`src/rtl/queue_8.sv`:
```
// 8-entry, 8-bit synchronous FIFO with level-sampled push/pop strobes.
// Full queues reject pushes unless a pop frees a slot on the same edge.
module queue_8 (
  input  logic       clock_10k,
  input  logic       reset,
  input  logic [7:0] data_in,
  input  logic       enq_in,
  input  logic       deq_in,
  output logic [7:0] data_out,
  output logic [3:0] len_out,
  output logic       status_out
);

  logic [7:0] mem [0:7];
  logic [2:0] wr;
  logic [2:0] rd;
  logic [3:0] count;
  logic       do_push;
  logic       do_pop;

  // A pop needs stored data; a push needs a free slot, or one freed by this edge's pop.
  always_comb begin
    do_pop  = 1'b0;
    do_push = 1'b0;
    if (deq_in && (count != 4'd0)) begin
      do_pop = 1'b1;
    end
    if (enq_in && ((count != 4'd8) || do_pop)) begin
      do_push = 1'b1;
    end
  end

  always_ff @(posedge clock_10k) begin
    if (!reset) begin
      wr       <= 3'd0;
      rd       <= 3'd0;
      count    <= 4'd0;
      data_out <= 8'h00;
    end else begin
      if (do_push) begin
        wr <= wr + 3'd1;
      end
      if (do_pop) begin
        rd       <= rd + 3'd1;
        data_out <= mem[rd];
      end
      count <= count + {3'b000, do_push} - {3'b000, do_pop};
    end
  end

  // Storage is data only: no reset, written only outside reset.
  always_ff @(posedge clock_10k) begin
    if (reset && do_push) begin
      mem[wr] <= data_in;
    end
  end

  assign len_out    = count;
  assign status_out = count[3];

endmodule

```
`config.mk`:
```
export PLATFORM = ihp-sg13g2
export DESIGN_NAME = queue_8
export DESIGN_NICKNAME = d
export VERILOG_FILES = /design/src/rtl/queue_8.sv
export SDC_FILE = /design/constraint.sdc
export NUM_CORES = 1
export LEC_CHECK = 0
export BUFFER_PORTS_ARGS = -buffer_cell sg13g2_buf_2
export CAP_MARGIN = 20
export CORE_MARGIN = 35
export CORE_UTILIZATION = 25
export DETAILED_ROUTE_END_ITERATION = 16
export PLACE_DENSITY = 0.41
export SYNTH_ARGS = -nofsm -noshare
export SYNTH_HDL_FRONTEND = slang
export SYNTH_SLANG_ARGS = --single-unit
```
`constraint.sdc`:
```
create_clock -name clock_10k -period 1.56 [get_ports clock_10k]
set_clock_uncertainty 0.05 [all_clocks]
set_input_delay 0.078 -clock clock_10k [delete_from_list [all_inputs] [get_ports clock_10k]]
set_output_delay 0.078 -clock clock_10k [all_outputs]
set_load 0.01 [all_outputs]
```
======== Word level (Yosys, flattened, before mapping) ========
Memories as Yosys holds them, arrays and structs flattened. A register that Yosys moved wholly into a read port is not among the register bits.
Cells that the tools add are included.
storage, ports and cells
  register bits ........................... 10
  memory bits (writable) .................. 64
  input bits .............................. 12
  output and inout bits ................... 13
  word-level logic and storage cells ...... 19
  memories kept ........................... 1
operators by class
  add/sub/neg operators ................... 4
  equality and inequality tests ........... 1
  muxes and demuxes ....................... 4
  reductions and logical operators ........ 6
memories
  name  words  bits a word  rd ports  clocked after Yosys merged registers in  write ports  line  source
  mem   8      8            1         1                                        1            14    logic [7:0] mem [0:7];
operators by type and width
  operator                                     count
  adder 3 x 1 -> 3 bit, second input constant  2
  adder 4 x 1 -> 4 bit                         1
  two-way mux 1 bit                            4
  != test 4 bit, second input constant         1
  nonzero test 4 bit                           1
  subtractor 4 x 1 -> 4 bit                    1
  logical AND 1 bit                            3
  logical NOT 1 bit                            1
  logical OR 1 bit                             1

======== Depth between registers and ports, before layout ========
Gate-level depths: netlist of the first run.
  depth after elaboration ................. 9
  mapped depth ............................ 7
  mapped depth without buffers ............ 4

======== Worst setup path after synthesis of the first run ========
Ideal clock, no wire load.
  path kind ............................... reg2reg
  from .................................... register count[0], in the netlist len_out[0]
  to ...................................... memory mem[7][0]
  library setup time ...................... 0.122 ns
  arrival time ............................ 0.896 ns
  required time ........................... 1.388 ns
  path slack .............................. 0.492 ns
  cell stages (with the launch flop) ...... 7
  path buffers ............................ 2
  clock period less this slack ............ 1.068 ns
  path through ............................ dfrbpq_1 > buf_8 > nor3_2 > a21oi_2 > and4_1 > buf_2 > mux2_1
between the ends
  word-level cells in the longest chain between the ends .. 9
  elaborated cells between the ends (all ways) .. 10
  classes of those cells .................. 1 x eq/ne; 4 x mux; 5 x reduce/logical
RTL lines
  item                                       line  source
  start, declared                            17    logic [3:0] count;
  start signal, assigned                     47    count <= count + {3'b000, do_push} - {3'b000, do_pop};
  nonzero test 4 bit                         25    if (deq_in && (count != 4'd0)) begin
  logical AND 1 bit                          25
  two-way mux 1 bit                          25
  logical OR 1 bit *                         28    if (enq_in && ((count != 4'd8) || do_pop)) begin
  logical AND 1 bit *                        28
  two-way mux 1 bit *                        28
  logical AND 1 bit *                        53    if (reset && do_push) begin
  two-way mux 1 bit *                        53
  two-way mux 1 bit (not written as such) *  54    mem[wr] <= data_in;
  end, declared                              14
Mark *: on every way between the ends. The rest lies on a longest branch, timed or not.

======== Final worst setup path of the first run ========
  from .................................... register count[3], in the netlist len_out[3]
  to ...................................... memory mem[0][4]
Same word-level chain as after synthesis.

==> flow_summary.yaml, run 1 <==
status:
  status: "finished with violations"
  violations: "max-fanout violations"
worst_setup_path:
  rr_endpoint: "mem[0][4]"
  worstPathMaxFanout: 8
  crit_slowest_cell: "nand3_1"
  r2r-start: "len_out[3]"
  ff2ff_path_depth: 4
  path_class: "flip-flop to flip-flop"
  cp_cell_sequence: "nor2b_1, a21oi_2, nand3_1, mux2_1"
  cp-start-kind: "flip-flop"
  cp-end-kind: "flip-flop"
  critPathRequiredTime_ns: 1.68
  slowest_delay_ns: 0.52
  r2r_slack_ns: 0.15
  cp.arrival_ns: 1.54
route:
  drtIter0Drc: 63
  viasPerCell: 5.48
  vias: 2327
  finalWirelength_um: 12700
  drc: 0
  antenna_left: 0
  drtPass1Iterations: 4
  wire_per_inst_um: 29.8
synth:
  yosysTopAreaCell: "dfrbpq_1"
  syn_area_per_cell_um2: 25.4
  syn_inst: 273
  synth_area_um2: 6930
  synth_seq_cells: 82
  synth_area_leaders: "dfrbpq_1 (58%), mux2_1 (17%), mux4_1 (8.8%)"
  synth.most_common_cell: "dfrbpq_1"
  seq_area_frac_synth_pct: 57.9
  synth_top_area_share_pct: 57.9
  ys.flop_type: "dfrbpq_1"
  synthDistinctLibCells: 31
  synth-warning-count: 1
  synth_common_cells: "dfrbpq_1 (82), mux2_1 (66), a21oi_1 (21), mux4_1 (16), nor2b_1 (12)"
floorplanning:
  core_area_um2: 27000
  std_cell_rows: 43
  pin_count: 25
  floorplan.initialDensity_pct: 25.7
  die_width_um: 237
  die_h_um: 237
  nWellTaps: 0
  die_area_um2: 56000
timing:
  setup_tns_ns: 0
  final.min_clock_period_ns: 1.41
  slew_violations: 0
  finalCritPeriodShare_pct: 90.7
  worst_pin_slew_ns: 0.584
  setup_viol_count_final: 0
  rsz0062_at_grt: "false"
  relSlewSlack_pct: 76.7
  drv_fanout: 1
  clock.fmax_mhz: 707
  hold_viol: 0
clocking:
  worstSkewPairLatency_ns: 0.29
  path_clk_slew_ns: 0.03
  cts_buffers: 17
  clk_path_buf_depth: 2
  cts_sinks: 82
  tritoncts: "built"
  htreeDepth: 4
  cts_resized: 0
  root_buffer: "buf_8"
min_path:
  hold_path.class: "primary input to flip-flop"
  hold_depth: 4
  min_from: "deq_in"
  hold_path_end: "rd[2]"
cells_and_area:
  num-nets-final: 425
  diodes: 0
  synthToLayoutAreaGrowth_pct: 25.4
  drive_gt1_share_pct: 12.0
  instances_no_fill: 425
placement:
  placedCellCount: 385
  gp_congestion: 0.483
  io_buffers: 24
  dp_hpwl_um: 9310
global_route:
  antenna_found_initial: 0
  grt.overflow.total: 0
  grt_pass1_wl_um: 19000
  grt_usage_pct: 3.17
  grt_max_degree: 17
  grt_pass1_vias: 2610
job:
  drv_cap: 0
power_and_ir_drop:
  power.density_nw_per_um2: 711
  ir_drop_v: 0.00481
  leakage_uw: 1.19
-- report_power, final --
| part | internal [µW] | switching, µW |
|---|---|---|
| registers | 3240 | 107 |
| clock network | 1560 | 710 |
| logic | 353 | 213 |
-- layout by cell type (no fill, tap or decap) --
cell           instances
xnor2_1                2
and2_1                 3
a21o_1                 1
o21ai_1               11
xor2_1                 2
nand3b_1               1
buf_16                16
and3_1                 1
nand4_1                6
a21oi_1               21
buf_1                 21
dfrbpq_1              82
dlygate4sd3_1          9
nor2_1                 5
nand2_1                5
mux2_1                66
buf_4                  1
nand2b_1               1
or4_1                  1
buf_2                 27
inv_1                 17
nor3_2                 1
and4_1                 1
inv_4                  1
nor2b_2                1
nand3_1                6
nor2b_1               12
a21oi_2                1
a221oi_1               1
buf_8                  3
nor3_1                 1
tiehi                 82
mux4_1                16
-- cell families after synthesis --
kind of cell | count (synthesis) | share of synthesized area [%]
AOI/OAI and AO/OA | 35 | 4.79
and+or+nand+nor | 45 | 6.20
DFF | 82 | 57.9
buffers and inverters | 24 | 4.08
xor gates and xnor gates | 4 | 0.837
muxes | 82 | 26.1
other | 1 | 0.105
-- state kept, by name, summed over array words and instances (netlist names) --
name and count:
data_out 8, len_out 4, mem 64, rd 3, wr 3
-- how the worst max path moves through the flow --
stage / from / endpoint / slack, ns / cells past startpoint
after global placement: len_out[3] / mem[0][7] / 0.16 / 4
after detailed placement: len_out[3] / mem[0][4] / 0.13 / 4
after floorplan: len_out[0] / mem[7][0] / 0.49 / 6
final: len_out[3] / mem[0][4] / 0.15 / 4
after CTS: len_out[3] / mem[0][4] / 0.11 / 4
after global routing: len_out[2] / mem[0][4] / 0.06 / 4
-- per-layer routing --
metal	share of wire, %	GRT usage [%]	wire length, µm
Metal5	0	0	0
Metal3	48	5.69	6080
Metal2	52	7.13	6540
Metal4	0.39	0	49
-- through the flow --
step | setup slack, ns | total power [µW] | area [µm²] | util [%] | hold WS [ns]
5_1_grt | 0.0632 | 6410 | 8700 | 32.2 | 0.0332
2_1_floorplan | 0.492 | 3780 | 7520 | - | 0.137
4_1_cts | 0.107 | 6250 | 8700 | 32.2 | 0.0118
3_5_place_dp | 0.127 | 3930 | 7730 | 28.6 | 0.260
6_report | 0.145 | 6180 | 8700 | 32.2 | 0.0364
3_3_place_gp | 0.159 | 3930 | 7730 | 28.6 | 0.258
-- repair_timing --
action | 4_1_cts | 5_1_grt
hold buffers | 9 | 0
setup buffers | 0 | 0
endpoints found under the hold margin | 64 | 0
-- critical path, delay by kind of cell (launching register included) --
kind	cells	cell delay (ns)
mux	1	0.24
compound gates	1	0.14
simple gates	2	0.63
flops	1	0.23
-- cell type report --
class                           count  area (µm²)
Timing Repair Buffer               60         606
Inverter                            4        27.2
Tie cell                           82         595
Clock buffer                       17         749
Clock inverter                     14        76.2
Fill cell                        1753       18300
Sequential cell                    82        4020
Multi-Input combinational cell    166        2630
(Power assumes the default switching activity.)
==> inputs of run 2 (changes only) <==
- RECOVER_POWER: not set -> 25
==> flow_summary.yaml, run 2 (synthesized netlist as in run 1, its figures left out) <==
status:
  status: "finished with violations"
  violations: "max-fanout violations"
cells_and_area:
  largest_reg_flops: 64
  fillers: 1760
  max_flop_register: "mem"
  synthToLayoutAreaGrowth_pct: 25.1
  final_cell_mix: "dfrbpq_1 (82), tiehi (82), mux2_1 (66), buf_1 (35), a21oi_1 (21)"
  post-route-util_pct: 32.1
  num-nets-final: 425
  drive_gt1_share_pct: 8.71
  diodes: 0
clocking:
  root_buffer: "buf_8"
  cts_buffers: 17
  htreeDepth: 4
  worstSkewPairLatency_ns: 0.29
  tritoncts: "built"
  path_clk_slew_ns: 0.03
  cts_sinks: 82
  clk_path_buf_depth: 2
  cts_resized: 0
worst_setup_path:
  cp.arrival_ns: 1.53
  cp.depth: 4
  cp-end-kind: "flip-flop"
  critical_path_buf_inv_count: 0
  worstPathMaxFanout: 8
  cp_top_family: "simple AND/OR/NAND/NOR gates"
  rr_endpoint: "mem[0][4]"
  slowest_delay_ns: 0.52
  path_class: "flip-flop to flip-flop"
  cp-start-kind: "flip-flop"
  ff2ff_path_depth: 4
  r2r_slack_ns: 0.15
  r2r-start: "len_out[3]"
  critPathRequiredTime_ns: 1.68
  crit_slowest_cell: "nand3_1"
  cp_cell_sequence: "nor2b_1, a21oi_2, nand3_1, mux2_1"
timing:
  relSlewSlack_pct: 76.7
  slew_violations: 0
  final.min_clock_period_ns: 1.41
  worst_pin_slew_ns: 0.583
  drv_fanout: 1
  worst_slack_ns: 0.148
  clock.fmax_mhz: 708
  setup_tns_ns: 0
  rsz0062_at_grt: "false"
  hold_viol: 0
  finalCritPeriodShare_pct: 90.5
  setup_viol_count_final: 0
global_route:
  antenna_found_initial: 0
  grt_usage_pct: 3.17
  grt.overflow.total: 0
  grt_max_degree: 17
  grt_pass1_vias: 2610
  grt_pass1_wl_um: 19000
min_path:
  hold_path_end: "rd[2]"
  hold_path.class: "primary input to flip-flop"
  hold_depth: 4
  min_from: "deq_in"
placement:
  io_buffers: 24
  gp_congestion: 0.483
  dp_hpwl_um: 9310
  pre_cts_slack_ns: 0.127
floorplanning:
  die_area_um2: 56000
  floorplan.initialDensity_pct: 25.7
  std_cell_rows: 43
  die_h_um: 237
  die_width_um: 237
  nWellTaps: 0
  pin_count: 25
  core_area_um2: 27000
route:
  drtPass1Iterations: 4
  antenna_left: 0
  drc: 0
  vias: 2332
  drtIter0Drc: 57
  wire_per_inst_um: 29.7
  finalWirelength_um: 12600
  viasPerCell: 5.49
power_and_ir_drop:
  leakage_uw: 1.19
  ir_drop_v: 0.00481
  power.density_nw_per_um2: 712
job:
  drv_cap: 0
-- run 2: cell types whose count changed in the layout (fill, tap and decap cells not counted) --
cell / delta
buf_1: +14
buf_2: -14
-- run 2: how the worst max path moves through the flow --
stage | from | endpoint | slack (ns)
final | len_out[3] | mem[0][4] | 0.15
after global placement | len_out[3] | mem[0][7] | 0.16
after global routing | len_out[2] | mem[0][4] | 0.07
after CTS | len_out[3] | mem[0][4] | 0.11
after floorplan | len_out[0] | mem[7][0] | 0.49
after detailed placement | len_out[3] | mem[0][4] | 0.13
-- run 2: tightest hold or removal path, delay by kind of cell --
kind,cells,cell delay (ns)
simple gates,2,0.10
xor+xnor,1,0.09
buf+inv,1,0.08
-- run 2: area by class of cell --
class | count | area [µm²] | share of cell area, %
repair buffers | 60 | 581 | 6.69
multi-input cells | 166 | 2630 | 30.3
clock inverters | 14 | 76.2 | 0.879
clock buffers | 17 | 749 | 8.64
flip-flops and latches | 82 | 4020 | 46.3
tie cells | 82 | 595 | 6.86
inverters | 4 | 27.2 | 0.314
-- run 2: timing repair --
item | CTS | global route
setup buffers | 0 | 0
hold endpoints to repair | 64 | 0
hold buffers | 9 | 0
-- run 2: where the power goes --
part	total, µW	internal, µW	switching, µW
Clock	2270	1560	708
Sequential	3350	3240	106
Combinational	560	347	213
-- run 2: layer usage --
metal   global-route usage, %  up-vias  wire, µm
Metal1                      -     1289         -
Metal2                   7.13     1033      6530
Metal3                   5.69       10      6070
Metal4                      0        0        36
Metal5                      0        -         0
-- run 2: through the flow --
| step | power, µW | std cells | hold slack (ns) | cell area [µm²] |
|---|---|---|---|---|
| 5_1_grt | 6400 | 425 | 0.0332 | 8670 |
| 6_report | 6180 | 425 | 0.0387 | 8670 |
| 3_3_place_gp | 3930 | 385 | 0.258 | 7730 |
| 3_5_place_dp | 3930 | 385 | 0.260 | 7730 |
| 2_1_floorplan | 3780 | 354 | 0.137 | 7520 |
| 4_1_cts | 6250 | 425 | 0.0118 | 8700 |
==> inputs of run 3 (changes only) <==
- CORE_ASPECT_RATIO: not set -> 0.75
- REMOVE_ABC_BUFFERS: not set -> 1
- clock period: 1.56 -> 1.5 ns (I/O delays scaled with it)
==> flow_summary.yaml, run 3 (synthesized netlist as in run 1, its figures left out) <==
floorplanning:
  pin_count: 25
  die_area_um2: 56200
  nWellTaps: 0
  die_width_um: 262
  floorplan.initialDensity_pct: 25.8
  std_cell_rows: 37
  core_area_um2: 26900
  die_h_um: 214
power_and_ir_drop:
  p_int_uw: 5360
  p_clk_share_pct: 36.9
  seqPwrFrac_pct: 53.9
  ir_drop_v: 0.0111
  p_sw_uw: 1090
  power.density_nw_per_um2: 743
  leakage_uw: 1.19
  comb_power_share_pct: 9.2
  sw_frac_of_total_pct: 16.9
timing:
  slew_violations: 0
  clock.fmax_mhz: 740
  worst_pin_slew_ns: 0.374
  rsz0062_at_grt: "false"
  holdWs_ns: 0.0231
  finalCritPeriodShare_pct: 90.0
  setup_viol_count_final: 0
  drv_fanout: 1
  final.min_clock_period_ns: 1.35
  hold_viol: 0
  setup_tns_ns: 0
  relSlewSlack_pct: 85.1
route:
  wl_metal2_um: 6260
  finalWirelength_um: 13000
  viasPerCell: 5.64
  wl_metal4_um: 22
  vias: 2385
  wire_per_inst_um: 30.7
  drc: 0
  drtPass1Iterations: 4
  antenna_left: 0
  wl_metal3_um: 6710
  drtIter0Drc: 79
cells_and_area:
  synthToLayoutAreaGrowth_pct: 25.2
  seq_area_um2: 4020
  final_area_um2: 8680
  largest_reg_flops: 64
  post-route-util_pct: 32.3
  instances_no_fill: 423
  num-nets-final: 423
  diodes: 0
  max_flop_register: "mem"
  drive_gt1_share_pct: 10.2
  fillers: 1729
  multi_input_area_um2: 2630
  final_cell_mix: "dfrbpq_1 (82), tiehi (82), mux2_1 (66), buf_1 (26), a21oi_1 (21)"
clocking:
  worstSkewPairLatency_ns: 0.30
  cts_buffers: 17
  path_clk_slew_ns: 0.03
  cts_resized: 0
  cts_sinks: 82
  root_buffer: "buf_8"
  clk_path_buf_depth: 2
  tritoncts: "built"
  htreeDepth: 4
global_route:
  antenna_found_initial: 0
  grt_max_degree: 17
  grt_pass1_vias: 2693
  grt_usage_pct: 3.24
  grt.overflow.total: 0
  grt_pass1_wl_um: 19700
worst_setup_path:
  critPathRequiredTime_ns: 1.63
  cp.arrival_ns: 1.48
  path_class: "primary input to flip-flop"
  crit_slowest_cell: "and4_1"
  cp-start-kind: "primary input"
  worstPathMaxFanout: 8
  cp-end-kind: "flip-flop"
  r2r-start: "len_out[3]"
  slowest_delay_ns: 0.44
  worstSetupStartpoint: "reset"
  cp_cell_sequence: "dlygate4sd3_1, buf_1, and2_1, and4_1, mux2_1"
placement:
  gp_congestion: 0.473
  io_buffers: 24
  placedCellCount: 382
  dp_hpwl_um: 9510
  postPlaceCellArea_um2: 7720
min_path:
  min_from: "deq_in"
  hold_path.class: "primary input to flip-flop"
job:
  drv_cap: 0
status:
  status: "finished with violations"
  violations: "max-fanout violations"
[run 3: cell count changes in the layout (fill, tap and decap cells not counted)]
| cell | delta |
|---|---|
| buf_2 | +5 |
| buf_4 | +1 |
| buf_1 | -9 |
| dlygate4sd3_1 | +1 |
[run 3: worst paths after layout]
kind                    end  slack (ns)  cells after the start
setup reg to reg  mem[7][0]        0.21                      4
hold reg to reg   mem[3][5]        0.27                      1
hold / removal        rd[2]        0.02                      4
setup / recovery  mem[7][0]        0.15                      5
[run 3: power by group through the flow]
stage               registers [µW]  clock network [µW]  logic, µW
floorplan                     3500                   0        416
global placement              3510                   0        585
detailed placement            3510                   0        589
CTS                           3480                2430        611
global route                  3510                2510        655
finish                        3480                2380        592
[run 3: metal layers]
layer   global-route usage, %  share of wire (%)
Metal2                   6.75                 48
Metal3                   6.25                 52
Metal4                      0               0.17
Metal5                      0                  0
[run 3: final cells by class]
class	count	area share, %
flip-flops and latches	82	46.3
inverters	4	0.313
repair buffers	58	6.81
tie cells	82	6.85
multi-input cells	166	30.3
clock inverters	14	0.878
clock buffers	17	8.63
[run 3: per-stage QoR]
stage                     power (µW)  setup slack, ns
final                           6450            0.150
after global routing            6670           0.0901
after CTS                       6530            0.212
after detailed placement        4100            0.227
after global placement          4100            0.232
after floorplan                 3910            0.129
[run 3: critical path: cells and delay by family]
family / cells / cell delay [ns]
AND/OR/NAND/NOR: 2 / 0.64
buffers and inverters: 2 / 0.52
multiplexers: 1 / 0.24
[run 3: repair_timing]
action,CTS,global route
setup buffers,0,0
hold buffers,10,0
endpoints found under the hold margin,68,0
